The PDK used here is IHP SG13G2 with a modified .lib file: the timing, capacitance and power values were changed, while the .lef, .gds and wire RC files are unchanged. All results below are for the modified .lib, and differ from what the original PDK gives.

<file path="src/rtl/product_accumulator_pkg.sv">
// Shared definitions for the product accumulator: parameter defaults and FSM state encoding.
// Imported by the interface and the top-level module.
package product_accumulator_pkg;

  localparam int PROD_W_DEF = 64;
  localparam int ACC_W_DEF  = 72;
  localparam int CNT_W_DEF  = 8;

  typedef enum logic [1:0] {
    IDLE  = 2'd0,
    ACCUM = 2'd1,
    HOLD  = 2'd2
  } acc_state_e;

endpackage

</file>
<file path="src/rtl/product_accumulator_if.sv">
// Term input and batch-result output handshakes of the product accumulator.
// The master side feeds terms and consumes results; the slave side is the accumulator.
interface product_accumulator_if
  import product_accumulator_pkg::*;
#(
  parameter int PROD_W = PROD_W_DEF,
  parameter int ACC_W  = ACC_W_DEF,
  parameter int CNT_W  = CNT_W_DEF
);

  logic              in_valid;
  logic              in_ready;
  logic [PROD_W-1:0] in_product;
  logic              in_last;

  logic              out_valid;
  logic              out_ready;
  logic [ACC_W-1:0]  out_sum;
  logic [CNT_W-1:0]  out_count;
  logic              out_overflow;
  logic              out_trunc;

  modport master (
    output in_valid, in_product, in_last, out_ready,
    input  in_ready, out_valid, out_sum, out_count, out_overflow, out_trunc
  );

  modport slave (
    input  in_valid, in_product, in_last, out_ready,
    output in_ready, out_valid, out_sum, out_count, out_overflow, out_trunc
  );

endinterface

</file>
<file path="src/rtl/product_accumulator_acc_adder.sv">
// Unsigned W-bit adder with carry-out; the carry feeds the per-batch overflow flag.
module acc_adder #(
  parameter int W = 72
) (
  input  logic [W-1:0] a,
  input  logic [W-1:0] b,
  output logic [W-1:0] sum,
  output logic         carry
);

  assign {carry, sum} = {1'b0, a} + {1'b0, b};

endmodule

</file>
<file path="src/rtl/product_accumulator.sv">
// Sums batches of unsigned products into a wide accumulator and presents each batch result
// on a valid/ready output; supports zero-bubble retire-and-restart while a result is held.
module product_accumulator
  import product_accumulator_pkg::*;
#(
  parameter int PROD_W = PROD_W_DEF,
  parameter int ACC_W  = ACC_W_DEF,
  parameter int CNT_W  = CNT_W_DEF
) (
  input  logic                  clk,
  input  logic                  rst_n,
  product_accumulator_if.slave  bus
);

  localparam logic [CNT_W-1:0] CNT_MAX = {CNT_W{1'b1}};

  acc_state_e        state_q, state_d;
  logic [ACC_W-1:0]  acc_q, acc_d;
  logic [CNT_W-1:0]  cnt_q, cnt_d;
  logic              ovf_q, ovf_d;

  logic              out_valid_q, out_valid_d;
  logic [ACC_W-1:0]  out_sum_q, out_sum_d;
  logic [CNT_W-1:0]  out_count_q, out_count_d;
  logic              out_ovf_q, out_ovf_d;
  logic              out_trunc_q, out_trunc_d;

  logic              in_ready;
  logic              accept;
  logic              retire;
  logic              continuing;
  logic [ACC_W-1:0]  add_base;
  logic [ACC_W-1:0]  prod_ext;
  logic [ACC_W-1:0]  add_sum;
  logic              add_carry;
  logic [CNT_W-1:0]  new_cnt;
  logic              new_ovf;
  logic              closing;

  assign in_ready = (state_q != HOLD) | bus.out_ready;
  assign accept   = bus.in_valid & in_ready;
  assign retire   = (state_q == HOLD) & bus.out_ready;

  // Only an open batch carries its running sum forward; IDLE and HOLD start from zero.
  assign continuing = (state_q == ACCUM);
  assign add_base   = continuing ? acc_q : '0;
  assign prod_ext   = ACC_W'(bus.in_product);
  assign new_cnt    = (continuing ? cnt_q : '0) + 1'b1;
  assign new_ovf    = (continuing & ovf_q) | add_carry;
  assign closing    = bus.in_last | (new_cnt == CNT_MAX);

  acc_adder #(
    .W (ACC_W)
  ) u_acc_adder (
    .a     (add_base),
    .b     (prod_ext),
    .sum   (add_sum),
    .carry (add_carry)
  );

  always_comb begin
    state_d     = state_q;
    acc_d       = acc_q;
    cnt_d       = cnt_q;
    ovf_d       = ovf_q;
    out_valid_d = out_valid_q;
    out_sum_d   = out_sum_q;
    out_count_d = out_count_q;
    out_ovf_d   = out_ovf_q;
    out_trunc_d = out_trunc_q;

    if (retire) begin
      state_d     = IDLE;
      out_valid_d = 1'b0;
    end

    // in_product/in_last are consulted only under accept so undriven inputs never reach state.
    if (accept) begin
      if (closing) begin
        state_d     = HOLD;
        acc_d       = '0;
        cnt_d       = '0;
        ovf_d       = 1'b0;
        out_valid_d = 1'b1;
        out_sum_d   = add_sum;
        out_count_d = new_cnt;
        out_ovf_d   = new_ovf;
        out_trunc_d = ~bus.in_last;
      end else begin
        state_d = ACCUM;
        acc_d   = add_sum;
        cnt_d   = new_cnt;
        ovf_d   = new_ovf;
      end
    end
  end

  always_ff @(posedge clk or negedge rst_n) begin
    if (!rst_n) begin
      state_q     <= IDLE;
      acc_q       <= '0;
      cnt_q       <= '0;
      ovf_q       <= 1'b0;
      out_valid_q <= 1'b0;
      out_sum_q   <= '0;
      out_count_q <= '0;
      out_ovf_q   <= 1'b0;
      out_trunc_q <= 1'b0;
    end else begin
      state_q     <= state_d;
      acc_q       <= acc_d;
      cnt_q       <= cnt_d;
      ovf_q       <= ovf_d;
      out_valid_q <= out_valid_d;
      out_sum_q   <= out_sum_d;
      out_count_q <= out_count_d;
      out_ovf_q   <= out_ovf_d;
      out_trunc_q <= out_trunc_d;
    end
  end

  assign bus.in_ready     = in_ready;
  assign bus.out_valid    = out_valid_q;
  assign bus.out_sum      = out_sum_q;
  assign bus.out_count    = out_count_q;
  assign bus.out_overflow = out_ovf_q;
  assign bus.out_trunc    = out_trunc_q;

endmodule
</file>
<file path="src/flat_wrapper.sv">
// flat-port wrapper written by rule: the top's interface ports become plain ports
module product_accumulator_flat import product_accumulator_pkg::*;
#(
  parameter int PROD_W = PROD_W_DEF,
  parameter int ACC_W  = ACC_W_DEF,
  parameter int CNT_W  = CNT_W_DEF
)
  (clk, rst_n, bus_in_valid, bus_in_product, bus_in_last, bus_out_ready, bus_in_ready, bus_out_valid, bus_out_sum, bus_out_count, bus_out_overflow, bus_out_trunc);
  product_accumulator_if #(.PROD_W(PROD_W), .ACC_W(ACC_W), .CNT_W(CNT_W)) bus_i ();
  input  logic clk;
  input  logic rst_n;
  input wire logic [$bits(bus_i.in_valid)-1:0] bus_in_valid;
  input wire logic [$bits(bus_i.in_product)-1:0] bus_in_product;
  input wire logic [$bits(bus_i.in_last)-1:0] bus_in_last;
  input wire logic [$bits(bus_i.out_ready)-1:0] bus_out_ready;
  output wire logic [$bits(bus_i.in_ready)-1:0] bus_in_ready;
  output wire logic [$bits(bus_i.out_valid)-1:0] bus_out_valid;
  output wire logic [$bits(bus_i.out_sum)-1:0] bus_out_sum;
  output wire logic [$bits(bus_i.out_count)-1:0] bus_out_count;
  output wire logic [$bits(bus_i.out_overflow)-1:0] bus_out_overflow;
  output wire logic [$bits(bus_i.out_trunc)-1:0] bus_out_trunc;
  assign bus_i.in_valid = bus_in_valid;
  assign bus_i.in_product = bus_in_product;
  assign bus_i.in_last = bus_in_last;
  assign bus_i.out_ready = bus_out_ready;
  assign bus_in_ready = bus_i.in_ready;
  assign bus_out_valid = bus_i.out_valid;
  assign bus_out_sum = bus_i.out_sum;
  assign bus_out_count = bus_i.out_count;
  assign bus_out_overflow = bus_i.out_overflow;
  assign bus_out_trunc = bus_i.out_trunc;
  product_accumulator #(.PROD_W(PROD_W), .ACC_W(ACC_W), .CNT_W(CNT_W)) u_core (.clk(clk), .rst_n(rst_n), .bus(bus_i));
endmodule
</file>
<file path="config.mk">
export PLATFORM = ihp-sg13g2
export DESIGN_NAME = product_accumulator_flat
export DESIGN_NICKNAME = d
export VERILOG_FILES = /design/src/rtl/product_accumulator_pkg.sv /design/src/rtl/product_accumulator_if.sv /design/src/rtl/product_accumulator_acc_adder.sv /design/src/rtl/product_accumulator.sv /design/src/flat_wrapper.sv
export SDC_FILE = /design/constraint.sdc
export NUM_CORES = 1
export LEC_CHECK = 0
export BUFFER_PORTS_ARGS = -buffer_cell sg13g2_buf_4
export CAP_MARGIN = 25
export CORE_MARGIN = 22
export CORE_UTILIZATION = 35
export CTS_CLUSTER_SIZE = 4
export DETAILED_ROUTE_END_ITERATION = 8
export LIB_FILES = /design/modified/sg13g2_stdcell_typ_1p20V_25C.lib
export PLACE_DENSITY = 0.63
export SLEW_MARGIN = 20
export SYNTH_ARGS = -nofsm -noshare
export SYNTH_HDL_FRONTEND = slang
export SYNTH_SLANG_ARGS = --single-unit
</file>
<file path="constraint.sdc">
create_clock -name clk -period 5.36 [get_ports clk]
set_input_delay 0.268 -clock clk [delete_from_list [all_inputs] [get_ports clk]]
set_output_delay 0.268 -clock clk [all_outputs]
set_load 0.02 [all_outputs]
</file>
<file path="ihp-sg13g2_excerpts/config.mk">
# Excerpt of ihp-sg13g2/config.mk
# The design's config.mk overrides what is set with ?=.
export DONT_USE_CELLS += \
sg13g2_lgcp_1 \
sg13g2_sighold \
sg13g2_slgcp_1 \
sg13g2_dfrbp_2
export IO_PLACER_V ?= Metal2
export IO_PLACER_H ?= Metal3
export MIN_ROUTING_LAYER    ?= Metal2
export MAX_ROUTING_LAYER    ?= Metal5
</file>
<file path="ihp-sg13g2_excerpts/tech.lef">
# Excerpt of ihp-sg13g2/lef/sg13g2_tech.lef
LAYER Metal2
  TYPE ROUTING ;
  DIRECTION VERTICAL ;
  PITCH 0.48 ;
  WIDTH 0.20 ;
END Metal2
LAYER Metal3
  TYPE ROUTING ;
  DIRECTION HORIZONTAL ;
  PITCH 0.42 ;
  WIDTH 0.20 ;
END Metal3
LAYER Metal4
  TYPE ROUTING ;
  DIRECTION VERTICAL ;
  PITCH 0.48 ;
  WIDTH 0.20 ;
END Metal4
LAYER Metal5
  TYPE ROUTING ;
  DIRECTION HORIZONTAL ;
  PITCH 0.42 ;
  WIDTH 0.20 ;
END Metal5
# Excerpt of ihp-sg13g2/lef/sg13g2_stdcell.lef
SITE CoreSite
  CLASS CORE ;
  SIZE 0.48 BY 3.78 ;
END CoreSite
</file>
<file path="ihp-sg13g2_excerpts/setRC.tcl">
# Excerpt of ihp-sg13g2/setRC.tcl
# Resistance in kohm and capacitance in pF, per um of wire. Final timing uses extracted values instead.
set_layer_rc -layer Metal2 -resistance 2.53519E-03 -capacitance 1.69121E-04
set_layer_rc -layer Metal3 -resistance 1.54329E-03 -capacitance 1.82832E-04
set_layer_rc -layer Metal4 -resistance 6.31424E-04 -capacitance 1.66454E-04
set_layer_rc -layer Metal5 -resistance 6.84051E-04 -capacitance 8.57431E-05
set_wire_rc -signal -resistance 2.07259E-03 -capacitance 1.73072E-04
set_wire_rc -clock -resistance 2.48603E-03 -capacitance 1.44812E-04
</file>
<file path="ihp-sg13g2_excerpts/modified/cells.lib">
/* Modified .lib (not the original IHP SG13G2 values) */
/* Excerpt of the modified library that the flow read. It holds, for a selection of cell families,
   the type with the most instances after synthesis of run 1. It also covers part of the worst setup
   path after layout of run 1. Delay tables are given for some arcs of that path, cut to the rows
   and columns near its slews and loads. Where several tables fit an arc's edges, the slowest sets
   its delay; tables that set no delay on this path are left out. The other tables are samples, cut
   to their first index points. Everything else is left out. */
/* /design/modified/sg13g2_stdcell_typ_1p20V_25C.lib (modified) */
library (sg13g2_stdcell_typ_1p20V_25C) {
  delay_model : table_lookup;
  capacitive_load_unit (1,pf);
  leakage_power_unit : "1pW";
  time_unit : "1ns";
  voltage_unit : "1V";
  nom_voltage : 1.2;
  power_lut_template (POWER_7x7ds1) {
    variable_1 : input_transition_time;
    variable_2 : total_output_net_capacitance;
  }
  lu_table_template (TIMING_DELAY_7x7ds1) {
    variable_1 : input_net_transition;
    variable_2 : total_output_net_capacitance;
  }
  power_lut_template (passive_POWER_7x1ds1) {
    variable_1 : input_transition_time;
  }
  cell (sg13g2_a221oi_1) {
    area : 14.5152;
    pin (Y) {
      direction : "output";
      function : "!((A1*A2)+(B1*B2)+C1)";
      max_capacitance : 0.3;
      timing () {
        related_pin : "A2";
        timing_sense : negative_unate;
        timing_type : combinational;
        when : "(A1 * !B1 * !B2 * !C1)";
        cell_fall (TIMING_DELAY_7x7ds1) {
          index_1 ("0.0966, 0.174, 0.3294");
          index_2 ("0.039, 0.0648, 0.108");
          values ( \
            "0.248102, 0.350907, 0.521836", \
            "0.282031, 0.38564, 0.556681", \
            "0.342489, 0.451542, 0.625293" \
          );
        }
      }
    }
    pin (A1) {
      direction : "input";
      capacitance : 0.0034412;
      rise_capacitance : 0.00341185;
      fall_capacitance : 0.00347055;
    }
    pin (A2) {
      direction : "input";
      capacitance : 0.00348287;
      rise_capacitance : 0.00353888;
      fall_capacitance : 0.00342686;
    }
    pin (B1) {
      direction : "input";
      capacitance : 0.00339245;
      rise_capacitance : 0.0033828;
      fall_capacitance : 0.00340211;
    }
    pin (B2) {
      direction : "input";
      capacitance : 0.00350388;
      rise_capacitance : 0.00357889;
      fall_capacitance : 0.00342889;
    }
    pin (C1) {
      direction : "input";
      capacitance : 0.00331284;
      rise_capacitance : 0.00340271;
      fall_capacitance : 0.00322298;
    }
  }
  cell (sg13g2_a22oi_1) {
    area : 10.8486;
    cell_leakage_power : 66.6552;
    pin (Y) {
      direction : "output";
      function : "!((A1*A2)+(B1*B2))";
      max_capacitance : 0.3;
    }
    pin (A1) {
      direction : "input";
      capacitance : 0.00360019;
      rise_capacitance : 0.00357346;
      fall_capacitance : 0.00362691;
    }
    pin (A2) {
      direction : "input";
      capacitance : 0.003591;
      rise_capacitance : 0.00365059;
      fall_capacitance : 0.00353142;
    }
    pin (B1) {
      direction : "input";
      capacitance : 0.00352393;
      rise_capacitance : 0.00368306;
      fall_capacitance : 0.00336481;
    }
    pin (B2) {
      direction : "input";
      capacitance : 0.00349785;
      rise_capacitance : 0.0035714;
      fall_capacitance : 0.00342432;
    }
  }
  cell (sg13g2_and2_1) {
    area : 9.072;
    cell_leakage_power : 99.0792;
    pin (X) {
      direction : "output";
      function : "(A*B)";
      max_capacitance : 0.3;
      timing () {
        related_pin : "A";
        timing_sense : positive_unate;
        timing_type : combinational;
        cell_rise (TIMING_DELAY_7x7ds1) {
          index_1 ("0.0186, 0.0966, 0.174");
          index_2 ("0.001, 0.0234, 0.039");
          values ( \
            "0.0576788, 0.117521, 0.155543", \
            "0.0856839, 0.146373, 0.184329", \
            "0.104062, 0.16547, 0.203622" \
          );
        }
      }
    }
    pin (A) {
      direction : "input";
      capacitance : 0.00236458;
      rise_capacitance : 0.00236626;
      fall_capacitance : 0.00236289;
    }
    pin (B) {
      direction : "input";
      capacitance : 0.00235859;
      rise_capacitance : 0.00240823;
      fall_capacitance : 0.00230895;
    }
  }
  cell (sg13g2_buf_1) {
    area : 7.2576;
    cell_leakage_power : 57.3648;
    pin (X) {
      direction : "output";
      function : "A";
      max_capacitance : 0.3;
      timing () {
        related_pin : "A";
        timing_sense : positive_unate;
        timing_type : combinational;
        cell_rise (TIMING_DELAY_7x7ds1) {
          index_1 ("0.0186, 0.0966, 0.174");
          index_2 ("0.001, 0.0234, 0.039, 0.0648");
          values ( \
            "0.0407547, 0.0945583, 0.130291, 0.189272", \
            "0.0680389, 0.122367, 0.158157, 0.217046", \
            "0.0851062, 0.140039, 0.175761, 0.234749" \
          );
        }
      }
    }
    pin (A) {
      direction : "input";
      capacitance : 0.00185598;
      rise_capacitance : 0.00188004;
      fall_capacitance : 0.00183192;
    }
  }
  cell (sg13g2_dfrbpq_1) {
    area : 48.9888;
    cell_leakage_power : 280.784;
    pin (Q) {
      direction : "output";
      function : "IQ";
      max_capacitance : 0.3;
      timing () {
        related_pin : "CLK";
        timing_sense : non_unate;
        timing_type : rising_edge;
        cell_rise (TIMING_DELAY_7x7ds1) {
          index_1 ("0.0186, 0.0966");
          index_2 ("0.0234, 0.039");
          values ( \
            "0.217125, 0.259575", \
            "0.254508, 0.297071" \
          );
        }
      }
    }
    pin (CLK) {
      direction : "input";
      capacitance : 0.00224344;
      rise_capacitance : 0.00240517;
      fall_capacitance : 0.00205475;
      internal_power () {
        rise_power (passive_POWER_7x1ds1) {
          index_1 ("0.0186, 0.0966");
          values ( \
            "0.0114887, 0.0110869" \
          );
        }
      }
    }
    pin (D) {
      direction : "input";
      capacitance : 0.00114989;
      rise_capacitance : 0.00114172;
      fall_capacitance : 0.00115807;
    }
    pin (RESET_B) {
      direction : "input";
      capacitance : 0.00412019;
      rise_capacitance : 0.00412824;
      fall_capacitance : 0.00411349;
    }
    ff (IQ,IQN) {
      clear : "RESET_B'";
      clocked_on : "CLK";
      next_state : "D";
    }
  }
  cell (sg13g2_inv_1) {
    area : 5.4432;
    cell_leakage_power : 50.4026;
    pin (Y) {
      direction : "output";
      function : "!(A)";
      max_capacitance : 0.3;
      timing () {
        related_pin : "A";
        timing_sense : negative_unate;
        timing_type : combinational;
        cell_rise (TIMING_DELAY_7x7ds1) {
          index_1 ("0.0186, 0.0966");
          index_2 ("0.001, 0.0234, 0.039");
          values ( \
            "0.0121332, 0.0500892, 0.0756008", \
            "0.0235017, 0.0751536, 0.101682" \
          );
        }
      }
    }
    pin (A) {
      direction : "input";
      capacitance : 0.0028101;
      rise_capacitance : 0.00286082;
      fall_capacitance : 0.0027594;
    }
  }
  cell (sg13g2_mux2_1) {
    area : 18.144;
    cell_leakage_power : 226.632;
    pin (X) {
      direction : "output";
      function : "(!S*A0)+(S*A1)";
      max_capacitance : 0.3;
      timing () {
        related_pin : "A0";
        timing_sense : positive_unate;
        timing_type : combinational;
        cell_rise (TIMING_DELAY_7x7ds1) {
          index_1 ("0.0186, 0.0966");
          index_2 ("0.001, 0.0234");
          values ( \
            "0.0762072, 0.144328", \
            "0.110464, 0.178905" \
          );
        }
      }
    }
    pin (A0) {
      direction : "input";
      capacitance : 0.00258591;
      rise_capacitance : 0.0026254;
      fall_capacitance : 0.00254641;
    }
    pin (A1) {
      direction : "input";
      capacitance : 0.00268269;
      rise_capacitance : 0.00272202;
      fall_capacitance : 0.00264336;
    }
    pin (S) {
      direction : "input";
      capacitance : 0.00469679;
      rise_capacitance : 0.00473983;
      fall_capacitance : 0.00465375;
    }
  }
  cell (sg13g2_nand2_1) {
    area : 7.2576;
    cell_leakage_power : 70.6837;
    pin (Y) {
      direction : "output";
      function : "!(A*B)";
      max_capacitance : 0.3;
      internal_power () {
        related_pin : "B";
        rise_power (POWER_7x7ds1) {
          index_1 ("0.0186, 0.0966, 0.174");
          index_2 ("0.001, 0.0234, 0.039");
          values ( \
            "0.00214833, 0.00231082, 0.00228364", \
            "0.00198032, 0.00216089, 0.00216662", \
            "0.00210844, 0.00209298, 0.00213385" \
          );
        }
      }
    }
    pin (A) {
      direction : "input";
      capacitance : 0.00277049;
      rise_capacitance : 0.00281053;
      fall_capacitance : 0.00273045;
    }
    pin (B) {
      direction : "input";
      capacitance : 0.002859;
      rise_capacitance : 0.00297219;
      fall_capacitance : 0.00274579;
    }
  }
  cell (sg13g2_nand3_1) {
    area : 9.072;
    pin (Y) {
      direction : "output";
      function : "!(A*B*C)";
      max_capacitance : 0.3;
      timing () {
        related_pin : "B";
        timing_sense : negative_unate;
        timing_type : combinational;
        cell_fall (TIMING_DELAY_7x7ds1) {
          index_1 ("0.0186, 0.0966, 0.174");
          index_2 ("0.001, 0.0234");
          values ( \
            "0.0453176, 0.160347", \
            "0.0674058, 0.189605", \
            "0.0819714, 0.216419" \
          );
        }
      }
    }
    pin (A) {
      direction : "input";
      capacitance : 0.00276458;
      rise_capacitance : 0.00279911;
      fall_capacitance : 0.00273005;
    }
    pin (B) {
      direction : "input";
      capacitance : 0.00288911;
      rise_capacitance : 0.00299031;
      fall_capacitance : 0.00278791;
    }
    pin (C) {
      direction : "input";
      capacitance : 0.00286;
      rise_capacitance : 0.00297624;
      fall_capacitance : 0.00274377;
    }
  }
  cell (sg13g2_nor2_1) {
    area : 7.2576;
    cell_leakage_power : 76.2896;
    pin (Y) {
      direction : "output";
      function : "!(A+B)";
      max_capacitance : 0.3;
    }
    pin (A) {
      direction : "input";
      capacitance : 0.00349678;
      rise_capacitance : 0.00346401;
      fall_capacitance : 0.00352956;
    }
    pin (B) {
      direction : "input";
      capacitance : 0.00335692;
      rise_capacitance : 0.00344169;
      fall_capacitance : 0.00327214;
    }
  }
  cell (sg13g2_nor4_1) {
    area : 10.8864;
    pin (Y) {
      direction : "output";
      function : "!(A+B+C+D)";
      max_capacitance : 0.3;
      timing () {
        related_pin : "D";
        timing_sense : negative_unate;
        timing_type : combinational;
        cell_fall (TIMING_DELAY_7x7ds1) {
          index_1 ("0.0186, 0.0966");
          index_2 ("0.001, 0.0234, 0.039");
          values ( \
            "0.0150174, 0.0452731, 0.0657142", \
            "0.0301743, 0.0728845, 0.0949363" \
          );
        }
      }
    }
    pin (A) {
      direction : "input";
      capacitance : 0.00343476;
      rise_capacitance : 0.00339526;
      fall_capacitance : 0.00347425;
    }
    pin (B) {
      direction : "input";
      capacitance : 0.00345345;
      rise_capacitance : 0.00344295;
      fall_capacitance : 0.00346394;
    }
    pin (C) {
      direction : "input";
      capacitance : 0.00341818;
      rise_capacitance : 0.0034341;
      fall_capacitance : 0.00340225;
    }
    pin (D) {
      direction : "input";
      capacitance : 0.00325748;
      rise_capacitance : 0.00336313;
      fall_capacitance : 0.00315184;
    }
  }
  cell (sg13g2_o21ai_1) {
    area : 9.072;
    cell_leakage_power : 78.5168;
    pin (Y) {
      direction : "output";
      function : "!((A1+A2)*B1)";
      max_capacitance : 0.3;
      timing () {
        related_pin : "A2";
        timing_sense : negative_unate;
        timing_type : combinational;
        cell_rise (TIMING_DELAY_7x7ds1) {
          index_1 ("0.0186, 0.0966, 0.174");
          index_2 ("0.001, 0.0234");
          values ( \
            "0.0573141, 0.212037", \
            "0.0861395, 0.246952", \
            "0.106371, 0.281059" \
          );
        }
      }
      internal_power () {
        related_pin : "B1";
        rise_power (POWER_7x7ds1) {
          index_1 ("0.0186, 0.0966");
          index_2 ("0.001, 0.0234, 0.039");
          values ( \
            "0.0021922, 0.00285698, 0.00284711", \
            "0.00199367, 0.00255146, 0.0026019" \
          );
        }
      }
    }
    pin (A1) {
      direction : "input";
      capacitance : 0.00394471;
      rise_capacitance : 0.00405309;
      fall_capacitance : 0.00383634;
    }
    pin (A2) {
      direction : "input";
      capacitance : 0.0039085;
      rise_capacitance : 0.00412722;
      fall_capacitance : 0.00368978;
    }
    pin (B1) {
      direction : "input";
      capacitance : 0.00375527;
      rise_capacitance : 0.00386056;
      fall_capacitance : 0.00364998;
    }
  }
  cell (sg13g2_or2_1) {
    area : 9.072;
    cell_leakage_power : 108.001;
    pin (X) {
      direction : "output";
      function : "(A+B)";
      max_capacitance : 0.3;
      timing () {
        related_pin : "B";
        timing_sense : positive_unate;
        timing_type : combinational;
        cell_fall (TIMING_DELAY_7x7ds1) {
          index_1 ("0.0966, 0.174");
          index_2 ("0.001, 0.0234");
          values ( \
            "0.10264, 0.15975", \
            "0.122361, 0.180789" \
          );
        }
      }
    }
    pin (A) {
      direction : "input";
      capacitance : 0.00234531;
      rise_capacitance : 0.00233634;
      fall_capacitance : 0.00235428;
    }
    pin (B) {
      direction : "input";
      capacitance : 0.00218226;
      rise_capacitance : 0.00223151;
      fall_capacitance : 0.00213301;
    }
  }
  cell (sg13g2_xnor2_1) {
    area : 14.5152;
    cell_leakage_power : 134.389;
    pin (Y) {
      direction : "output";
      function : "!(A^B)";
      max_capacitance : 0.3;
      timing () {
        related_pin : "A";
        timing_sense : non_unate;
        timing_type : combinational;
        cell_rise (TIMING_DELAY_7x7ds1) {
          index_1 ("0.0186, 0.0966, 0.174");
          index_2 ("0.001, 0.0234");
          values ( \
            "0.0315497, 0.108121", \
            "0.0475239, 0.126778", \
            "0.0574474, 0.142893" \
          );
        }
      }
    }
    pin (A) {
      direction : "input";
      capacitance : 0.00460987;
      rise_capacitance : 0.00463708;
      fall_capacitance : 0.00458265;
    }
    pin (B) {
      direction : "input";
      capacitance : 0.00417241;
      rise_capacitance : 0.00418988;
      fall_capacitance : 0.00415495;
    }
  }
}
</file>
# results with the modified .lib
**The excerpt's cells in the synthesized netlist of run 1**

Cells by type:

| library cell | count | total area (sq um) |
|---|---|---|
| o21ai_1 | 346 | 3138.9 |
| nand2_1 | 281 | 2039.4 |
| dfrbpq_1 | 166 | 8132.1 |
| buf_1 | 166 | 1204.8 |
| nor2_1 | 152 | 1103.2 |
| xnor2_1 | 121 | 1756.3 |
| a22oi_1 | 117 | 1269.3 |
| and2_1 | 96 | 870.9 |
| nand3_1 | 87 | 789.3 |
| inv_1 | 68 | 370.1 |
| or2_1 | 30 | 272.2 |
| a221oi_1 | 28 | 406.4 |
| mux2_1 | 17 | 308.4 |
| nor4_1 | 16 | 174.2 |
| types not in the excerpt (23) | 696 | 8012.4 |
| all cells | 2387 | 29847.9 |

**Cell delays on the worst setup path of the routed design of run 1**

With extracted wires. A load is pins plus wire; the timer also models wire resistance, so a delay can differ from the table's value at that load.

- Kind: register to register
- Clock arrival at the launching flip-flop: 0.2203 ns

Arcs:

| library cell | pins | edges | input wire delay (ns) | input transition (ns) | fanout | load capacitance (pF) | cell delay (ns) | arrival at the output (ns) |
|---|---|---|---|---|---|---|---|---|
| dfrbpq_1 | CLK to Q | rise to rise | 0.0000 | 0.0168 | 7 | 0.0309 | 0.2365 | 0.4568 |
| nor2b_2 | B_N to Y | rise to rise | 0.0002 | 0.1281 | 6 | 0.0235 | 0.1140 | 0.5710 |
| buf_1 | A to X | rise to rise | 0.0004 | 0.0696 | 4 | 0.0169 | 0.0970 | 0.6684 |
| buf_1 | A to X | rise to rise | 0.0001 | 0.0633 | 8 | 0.0376 | 0.1427 | 0.8113 |
| buf_1 | A to X | rise to rise | 0.0005 | 0.1299 | 7 | 0.0302 | 0.1452 | 0.9570 |
| buf_1 | A to X | rise to rise | 0.0003 | 0.1058 | 5 | 0.0245 | 0.1267 | 1.0841 |
| buf_1 | A to X | rise to rise | 0.0006 | 0.0873 | 8 | 0.0469 | 0.1721 | 1.2568 |
| buf_1 | A to X | rise to rise | 0.0014 | 0.1605 | 8 | 0.0411 | 0.1768 | 1.4350 |
| buf_1 | A to X | rise to rise | 0.0011 | 0.1417 | 8 | 0.0352 | 0.1595 | 1.5956 |
| nand3_1 | B to Y | rise to fall | 0.0006 | 0.1226 | 3 | 0.0146 | 0.1488 | 1.7450 |
| o21ai_1 | A2 to Y | fall to rise | 0.0001 | 0.1246 | 1 | 0.0044 | 0.1189 | 1.8640 |
| nor4_1 | D to Y | rise to fall | 0.0000 | 0.0912 | 2 | 0.0157 | 0.0565 | 1.9205 |
| o21ai_1 | A2 to Y | fall to rise | 0.0003 | 0.0432 | 2 | 0.0108 | 0.1346 | 2.0554 |
| a221oi_1 | A2 to Y | rise to fall | 0.0002 | 0.1354 | 5 | 0.0399 | 0.2676 | 2.3231 |
| or3_1 | B to X | fall to fall | 0.0021 | 0.2777 | 3 | 0.0256 | 0.2460 | 2.5712 |
| nand2_2 | A to Y | fall to rise | 0.0005 | 0.0890 | 5 | 0.0232 | 0.0676 | 2.6392 |
| nand4_1 | B to Y | rise to fall | 0.0004 | 0.0587 | 3 | 0.0153 | 0.1699 | 2.8096 |
| or2_1 | B to X | fall to fall | 0.0002 | 0.1677 | 2 | 0.0082 | 0.1396 | 2.9493 |
| o21ai_1 | A2 to Y | fall to rise | 0.0000 | 0.0392 | 1 | 0.0024 | 0.0750 | 3.0243 |

- Arrival: 3.0243 ns
- Required time: 5.4556 ns
- Setup slack: 2.4312 ns

# results with the modified .lib
==> reports/metrics.cfg, run 1 <==
[synth]
synth_compound_area_share_pct = 21.8
synth_cell_types = 37
syn_nets = 2456
ys_seq_elements = 166
synth-xor-area-share_pct = 9.73
netlist_instances = 2387
synth_mux_area_share_pct = 1.03
synth-simple-area-share_pct = 27.5
seq_area_frac_synth_pct = 27.2
synth_comb_area_leader = simple AND/OR/NAND/NOR gates
yosys_warnings = 1
syn-mean-instance-area_sq_um = 12.5
ys.flop_type = dfrbpq_1
syn_area_sq_um = 29900

[detailed_routing]
wire_per_inst_microns = 29.1
drc = 0
wl_metal2_mm = 37.4
vias_per_cell = 6.59
dr_wl_metal4_mm = 3.16
ant_nets = 0
wl_metal3_mm = 32.5
detailroute.via_count = 16600
dr.pass1.iters = 5
drtIter0Drc = 1129
top_layer = Metal5
wirelength_mm = 73.1

[worst_hold_path]
hold_end = u_core.bus.out_trunc
hp-class = in -> reg
hold_depth = 2
min_from = bus_in_last

[grt]
grt_pass1_vias = 16200
gr-total-overflow = 0
grt_start_max_net_pins = 17
grt_pass1_wl_mm = 111
antenna_found_initial = 0
grt_usage_pct = 8.38

[clock_network]
cts_hold_buffers = 0
cts.sinks = 166
cts_tree = done
cts_repair_resize_count = 0
insertion_delay_ns = 0.24
cts-buffers-inserted = 49
cts.clk_slew.worst_paths_ns = 0.02
cts_setup_buffers = 0
htree_levels = 5
clk_path_buf_depth = 3
cts-root-buf = buf_16

[pwr]
p_leak_nw = 3050
ir_worst_vdd_mv = 4.28
p_clk_share_pct = 34.9
powerDensity_nw_per_um2 = 189
pwr-share-seq_pct = 36.5
p_sw_mw = 1.52
p_int_mw = 4.65
combPwrFrac_pct = 28.6
p_sw_share_pct = 24.7

[outcome]
violations = fanout limit
status = finished with violations

[timing]
period_needed_ns = 2.93
fmax_ghz = 0.341
hold_viol = 0
rsz0062_at_grt = no
drv_fanout = 1
worst_hold_slack_ns = 0.191
drv_slew = 0
worst_slew_pin_slew_ns = 0.536
setup_viol = 0
worst_clock_skew_ns = 0.0214
slew_headroom_pct = 78.6
fin_tns_setup_ns = 0
finalCritPeriodShare_pct = 54.6

[place]
place_inst = 2460
numPortBuffers = 152
gp_routability_congestion = 0.518
placed_cell_area_sq_um = 30500
hpwl_mm = 59.3

[setup_path]
setup.worst_path.end_class = register
slowest_stage = a221oi_1
reg2reg_to = u_core.ovf_q
r2r-start = u_core.state_q[0]
critPathBufInv = 7
cp.required_ns = 5.46
path_class = reg -> reg
worst_ep_arrival_time_ns = 3.02
path_common_cell = buf_1
reg2reg_setup_slack_ns = 2.43
crit_chain = nor2b_2 -> buf_1 -> buf_1 -> buf_1 -> buf_1 -> buf_1 -> buf_1 -> buf_1 -> nand3_1 -> o21ai_1 -> nor4_1 -> o21ai_1 -> a221oi_1 -> or3_1 -> nand2_2 -> nand4_1 -> or2_1 -> o21ai_1
crit_family = buffers and inverters
r2r_cells = 18
worst_path_largest_cell_delay_ns = 0.27
start_kind = register
critPathMaxFanout = 8

[layout]
post-route-util_pct = 38.5
drive_above_1_share_pct = 9.11
antenna_cells = 0
fin_area_sq_um = 32700
layout.nets = 2580
fin_cells = 2515
syn_to_final_growth_pct = 9.64

[floorplan]
die_h_microns = 336
core-area_sq_um = 84900
initial_utilization_pct = 35.1
n_tap_cell = 0
io_pins = 153
die_x_microns = 336
rows = 77
dieArea_sq_um = 113000

[run]
maxCapViolCount = 0

power by group through the flow:
| stage | clock network (mW) | registers [mW] | logic, mW |
|---|---|---|---|
| 3_5_place_dp | 0 | 2.27 | 1.76 |
| 6_report | 2.15 | 2.26 | 1.77 |
| 2_1_floorplan | 0 | 2.21 | 1.43 |
| 4_1_cts | 2.17 | 2.26 | 1.76 |
| 5_1_grt | 2.23 | 2.29 | 1.92 |
| 3_3_place_gp | 0 | 2.26 | 1.73 |
stage by stage:
step / setup WS, ns / power [mW]
3_5_place_dp: 2.45 / 4.02
4_1_cts: 2.46 / 6.19
2_1_floorplan: 3.47 / 3.64
3_3_place_gp: 2.58 / 3.99
6_report: 2.43 / 6.18
5_1_grt: 2.17 / 6.44
cell usage in the layout, fill, tap and decap left out, types with 63 or more instances in the layout:
master    Yosys  layout
nand3_1      87      87
inv_1        68      68
nor2_1      152     152
nor2b_1     100     100
buf_4        25     152
nand2_1     281     281
and2_1       96      96
o21ai_1     346     346
a21oi_1     104     104
xor2_1       79      79
xnor2_1     121     121
buf_1       166     249
a22oi_1     117     117
nor3_1       63      63
dfrbpq_1    166     166
synth_stat cells, types with 11 or more instances:
library cell  count  area, sq um
or2_1            30          272
a221oi_1         28          406
buf_8            19          448
dfrbpq_1        166         8130
nand2b_1         30          272
buf_1           166         1200
a21oi_2          11          160
nand3_1          87          789
nor2_1          152         1100
nor2b_1         100          907
buf_2           109          989
a22oi_1         117         1270
o21ai_1         346         3140
inv_1            68          370
a21oi_1         104          943
buf_4            25          363
and3_1           21          267
or3_1            13          165
and2_1           96          871
nand2_1         281         2040
nand4_1          39          425
xor2_1           79         1150
a21o_1           45          572
xnor2_1         121         1760
mux2_1           17          308
nor4_1           16          174
nor3_1           63          572
worst max-delay path by stage:
stage	startpoint	endpoint	slack (ns)	cells past startpoint
global route	u_core.state_q[0]	u_core.ovf_q	2.17	18
finish	u_core.state_q[0]	u_core.ovf_q	2.43	18
detailed placement	u_core.state_q[0]	u_core.ovf_q	2.45	18
CTS	u_core.state_q[0]	u_core.ovf_q	2.46	18
floorplan	bus_in_product[0]	u_core.bus.out_sum[70]	3.47	18
global placement	bus_in_product[0]	u_core.bus.out_sum[71]	2.58	13
kinds of logic after synthesis:
kind of cell,count (synthesis)
flip-flops,166
multiplexers,17
buffers and inverters,396
AO/OA/AOI/OAI,652
AND/OR/NAND/NOR,956
XOR/XNOR,200
registers in the layout, indices dropped and copies added, names as in the netlist:
signal / flops
u_core.acc_q: 72
u_core.bus.out_count: 8
u_core.bus.out_overflow: 1
u_core.bus.out_sum: 72
u_core.bus.out_trunc: 1
u_core.bus.out_valid: 1
u_core.cnt_q: 8
u_core.ovf_q: 1
u_core.state_q: 2
cell type report:
cell class / instances / area, sq um
sequential: 166 / 8130
multi-input combinational: 1825 / 17900
clock buffer: 55 / 2280
fill: 5545 / 52200
inverter: 68 / 370
timing repair buffer: 401 / 4010
metal layers:
metal | GRT usage, % | vias to the layer above
Metal1 | - | 8422
Metal2 | 20.9 | 7671
Metal3 | 13.3 | 466
Metal4 | 0.129 | 6
Metal5 | 0 | -
(Power assumes the default switching activity.)
==> run 2, diff against run 1 <==
==> constraint.sdc (replaced) <==
create_clock -name clk -period 3.1 [get_ports clk]
set_input_delay 0.155 -clock clk [delete_from_list [all_inputs] [get_ports clk]]
set_output_delay 0.155 -clock clk [all_outputs]
set_load 0.02 [all_outputs]
# results with the modified .lib
==> run 2 against run 1 <==
Clock power increased by 75%. Largest cell class unchanged. Cell area increased by 0.26%. Final cell count increased by 0.44%. Clock skew decreased by 0.013 ns. The run still ends with fanout limit unresolved. Sequential share of layout area decreased by 0.065 points. Worst hold slack got worse by 0.11 ns. Fmax increased by 7.1%. Sequential power increased by 72%. Utilization increased by 0.10 points.
==> reports/metrics.cfg, run 2 (same netlist as run 1, synthesis figures left out) <==
[outcome]
status = finished with violations
violations = fanout limit

[place]
hpwl_mm = 60.8
pre_cts_ws_ns = 0.405
gp_routability_congestion = 0.495
numPortBuffers = 152
placed_cell_area_sq_um = 30500
place_inst = 2471

[timing]
drv_slew = 0
slew_headroom_pct = 79.3
hold_viol = 0
fin_tns_setup_ns = 0
setup_viol = 0
worst_slew_pin_slew_ns = 0.518
rsz0062_at_grt = no
worst_hold_slack_ns = 0.0814
finalCritPeriodShare_pct = 88.2
fmax_ghz = 0.366
period_needed_ns = 2.73
layout_setup_ws_ns = 0.367
worst_clock_skew_ns = 0.00808
drv_fanout = 1

[setup_path]
crit_chain = nor2b_2 -> buf_1 -> o21ai_1 -> a221oi_1 -> o21ai_1 -> o21ai_1 -> nand3_1 -> buf_1 -> a221oi_1 -> or3_1 -> nand2_2 -> nand4_1 -> mux2_1 -> o21ai_1
critPathMaxFanout = 7
r2r-start = u_core.state_q[0]
slowest_stage = a221oi_1
path_common_cell = o21ai_1
start_kind = register
startpoint = u_core.state_q[0]
path_class = reg -> reg
critPathBufInv = 2
worst_path_largest_cell_delay_ns = 0.45
crit_family = compound AO/OA/AOI/OAI gates
setup.worst_path.end_class = register
reg2reg_setup_slack_ns = 0.37
cp.required_ns = 3.20
worst_ep_arrival_time_ns = 2.83

[layout]
layout_common_cells = o21ai_1 (346), nand2_1 (281), buf_1 (257)
post-route-util_pct = 38.6
multi_input_area_sq_um = 17900
syn_to_final_growth_pct = 9.93
n_fill_cell = 5494
final_common_cell = o21ai_1
fin_area_sq_um = 32800
fin_cells = 2526
antenna_cells = 0
drive_above_1_share_pct = 9.18
regArea_sq_um = 8130
layout.nets = 2591

[detailed_routing]
wirelength_mm = 74.8
drtIter0Drc = 930
drc = 0
wire_per_inst_microns = 29.6
dr_wl_metal4_mm = 3.63
ant_nets = 0
top_layer = Metal5
detailroute.via_count = 16800
dr.pass1.iters = 5
vias_per_cell = 6.66
wl_metal3_mm = 33.1
wl_metal2_mm = 38.1

[pwr]
p_sw_share_pct = 24.9
powerDensity_nw_per_um2 = 327
p_sw_mw = 2.67
p_leak_nw = 3050
p_int_mw = 8.05
pwr-share-seq_pct = 36.2
combPwrFrac_pct = 28.8
total_power_mw = 10.7
ir_worst_vdd_mv = 6.06
p_clk_share_pct = 35.1

[clock_network]
cts_tree = done
insertion_delay_ns = 0.23
cts.sinks = 166
cts_hold_buffers = 0
cts_repair_resize_count = 0
cts_setup_buffers = 0
cts-buffers-inserted = 49
cts-root-buf = buf_16
clk_path_buf_depth = 3
htree_levels = 5
cts.clk_slew.worst_paths_ns = 0.02

[worst_hold_path]
hp-class = in -> reg
min_from = bus_in_last

[run]
maxCapViolCount = 0

[floorplan]
die_x_microns = 336
die_h_microns = 336
n_tap_cell = 0
dieArea_sq_um = 113000
rows = 77
core-area_sq_um = 84900
io_pins = 153
initial_utilization_pct = 35.1

[grt]
grt_start_max_net_pins = 17
grt_usage_pct = 8.55
antenna_found_initial = 0
grt_pass1_vias = 16300
grt_pass1_wl_mm = 114
gr-total-overflow = 0

[run 2: area by class of cell]
cell class | count | area share [%]
clock buffer | 55 | 6.94
multi-input combinational | 1825 | 54.7
inverter | 68 | 1.13
timing repair buffer | 412 | 12.5
sequential | 166 | 24.8
[run 2: power groups by stage]
stage	sequential (mW)	clock, mW	combinational (mW)
global placement	3.88	0	3.02
CTS	3.88	3.78	3.08
finish	3.88	3.76	3.08
global route	3.93	3.88	3.35
floorplan	3.82	0	2.46
detailed placement	3.90	0	3.07
[run 2: layer usage]
metal	up-vias	GRT usage [%]
Metal5	-	0
Metal4	4	0.379
Metal3	600	13.4
Metal2	7776	21.2
Metal1	8442	-
[run 2: worst reg2reg max path: stages, from the launching register on]
cell	delay [ns]
dfrbpq_1	0.24
nor2b_2	0.14
buf_1	0.13
o21ai_1	0.08
a221oi_1	0.30
o21ai_1	0.14
o21ai_1	0.27
nand3_1	0.10
buf_1	0.13
a221oi_1	0.46
or3_1	0.25
nand2_2	0.10
nand4_1	0.09
mux2_1	0.17
o21ai_1	0.03
[run 2: path summary, 6_finish.rpt]
kind	to	depth (start not counted)
worst min register to register	u_core.bus.out_trunc	2
worst min-delay path	u_core.bus.out_trunc	2
worst max-delay path	u_core.bus.out_sum[71]	14
max in group asynchronous	u_core.acc_q[31]	6
worst max register to register	u_core.bus.out_sum[71]	14
min in group asynchronous	u_core.bus.out_sum[1]	1
==> run 3, diff against run 2 <==
--- a/config.mk
+++ b/config.mk
@@ -5,14 +5,14 @@
 export SDC_FILE = /design/constraint.sdc
 export NUM_CORES = 1
 export LEC_CHECK = 0
-export BUFFER_PORTS_ARGS = -buffer_cell sg13g2_buf_4
 export CAP_MARGIN = 25
-export CORE_MARGIN = 22
+export CORE_MARGIN = 24
 export CORE_UTILIZATION = 35
 export CTS_CLUSTER_SIZE = 4
 export DETAILED_ROUTE_END_ITERATION = 8
+export DONT_BUFFER_PORTS = 1
 export LIB_FILES = /design/modified/sg13g2_stdcell_typ_1p20V_25C.lib
-export PLACE_DENSITY = 0.63
+export PLACE_DENSITY = 0.61
 export SLEW_MARGIN = 20
 export SYNTH_ARGS = -nofsm -noshare
 export SYNTH_HDL_FRONTEND = slang
# results with the modified .lib
==> run 3 against run 2 <==
Critical path type unchanged. Combinational power fell by 19%. First-iteration DRC count down 9.8%. Worst hold slack lost 0.039 ns. Clock power about the same. Fmax up 6.4%. Global-route usage is 0.52 points lower. The flow still finishes with violations (fanout limit).
==> reports/metrics.cfg, run 3 (same netlist as run 1, synthesis figures left out) <==
[outcome]
status = finished with violations
violations = fanout limit

[grt]
grt_usage_pct = 8.02
antenna_found_initial = 1
grt_pass1_wl_mm = 109
gr-total-overflow = 0
grt_pass1_vias = 15200
grt_start_max_net_pins = 167

[layout]
final_common_cell = o21ai_1
layout_common_cells = o21ai_1 (346), nand2_1 (281), buf_1 (185)
antenna_cells = 0
fin_cells = 2315
layout.nets = 2380
post-route-util_pct = 36.1
drive_above_1_share_pct = 3.63
syn_to_final_growth_pct = 1.40
n_fill_cell = 5455
fin_area_sq_um = 30300

[setup_path]
worst_ep_arrival_time_ns = 2.68
reg2reg_setup_slack_ns = 0.53
path_class = reg -> reg
cp.required_ns = 3.21
slowest_stage = a221oi_1
reg2reg_to = u_core.acc_q[58]
crit_chain = nor2b_2 -> buf_2 -> buf_2 -> buf_1 -> buf_1 -> buf_1 -> a21o_1 -> o21ai_1 -> and4_1 -> nand3_1 -> nor2_1 -> a221oi_1 -> o21ai_1 -> xnor2_1 -> xnor2_1 -> a21oi_1 -> o21ai_1
startpoint = u_core.state_q[0]
crit_end = u_core.acc_q[58]
start_kind = register
r2r_cells = 17
setup.worst_path.end_class = register
r2r-start = u_core.state_q[0]
critPathMaxFanout = 8
worst_path_largest_cell_delay_ns = 0.41

[clock_network]
cts_tree = done
clk_path_buf_depth = 3
insertion_delay_ns = 0.24
cts_setup_buffers = 0
cts.sinks = 166
cts.clk_slew.worst_paths_ns = 0.02
htree_levels = 5
cts-buffers-inserted = 49
cts-root-buf = buf_16

[place]
pre_cts_ws_ns = 0.545
gp_routability_congestion = 0.499
place_inst = 2251
numPortBuffers = 0
placed_cell_area_sq_um = 27800
hpwl_mm = 57.2

[timing]
rsz0062_at_grt = no
layout_setup_ws_ns = 0.531
hold_viol = 0
period_needed_ns = 2.57
fmax_ghz = 0.389
finalCritPeriodShare_pct = 82.9
worst_clock_skew_ns = 0.0325
slew_headroom_pct = 80.9
setup_viol = 0
drv_fanout = 1
drv_slew = 0
worst_hold_slack_ns = 0.0427
worst_slew_pin_slew_ns = 0.479
fin_tns_setup_ns = 0

[pwr]
total_power_mw = 10.3
p_leak_nw = 3140
ir_worst_vdd_mv = 4.05
powerDensity_nw_per_um2 = 340

[floorplan]
core-area_sq_um = 83800
io_pins = 153
rows = 76
die_x_microns = 340
die_h_microns = 340
n_tap_cell = 0
dieArea_sq_um = 116000
initial_utilization_pct = 35.6

[run]
maxCapViolCount = 0

[detailed_routing]
vias_per_cell = 6.98
dr.pass1.iters = 5
drtIter0Drc = 839
ant_nets = 0
wire_per_inst_microns = 31.4
drc = 0
wirelength_mm = 72.7
detailroute.via_count = 16100

[worst_hold_path]
hp-class = in -> async

## run 3: changes by cell type in the layout (fill, tap and decap cells not counted), sizes merged
cell / before / now
buf: 467 / 247
dlygate4sd3: 0 / 9
## run 3: critical path, delay by kind of cell, from the launching register on
family,cells,cell delay (ns)
DFF,1,0.24
xor gates and xnor gates,2,0.20
AOI/OAI and AO/OA,6,1.07
and+or+nand+nor,4,0.30
buffers and inverters,5,0.65
## run 3: area by class of cell
type	instances	area, sq um	share of cell area, %
clock buffer	55	2280	7.52
inverter	68	370	1.22
multi-input combinational	1825	17900	59.3
sequential	166	8130	26.9
timing repair buffer	201	1550	5.13
## run 3: worst min path at each step
stage	start	to	slack [ns]	cells after the start
after floorplan	bus_in_last	u_core.bus.out_trunc	0.23	1
after global placement	bus_in_last	u_core.bus.out_trunc	0.24	1
after detailed placement	bus_in_last	u_core.bus.out_trunc	0.24	1
after CTS	bus_in_product[0]	u_core.bus.out_sum[0]	0.01	2
after global routing	bus_in_product[0]	u_core.bus.out_sum[0]	0.0001	2
final	rst_n	u_core.bus.out_sum[50]	0.04	0
## run 3: what timing repair did
item                                   4_1_cts  5_1_grt
endpoints found under the hold margin        4        4
hold buffers                                 4        5
resized for setup                            0        0
## run 3: power breakdown
part / internal [mW] / switching, mW
logic: 1.18 / 1.30
clock network: 2.95 / 0.801
registers: 3.61 / 0.432
## run 3: routing by layer
| metal | track usage, % | vias up | wire length (microns) |
|---|---|---|---|
| Metal5 | 0 | - | 86 |
| Metal4 | 0.102 | 11 | 3280 |
| Metal3 | 13.0 | 522 | 32600 |
| Metal2 | 19.7 | 7598 | 36700 |
| Metal1 | - | 8017 | - |
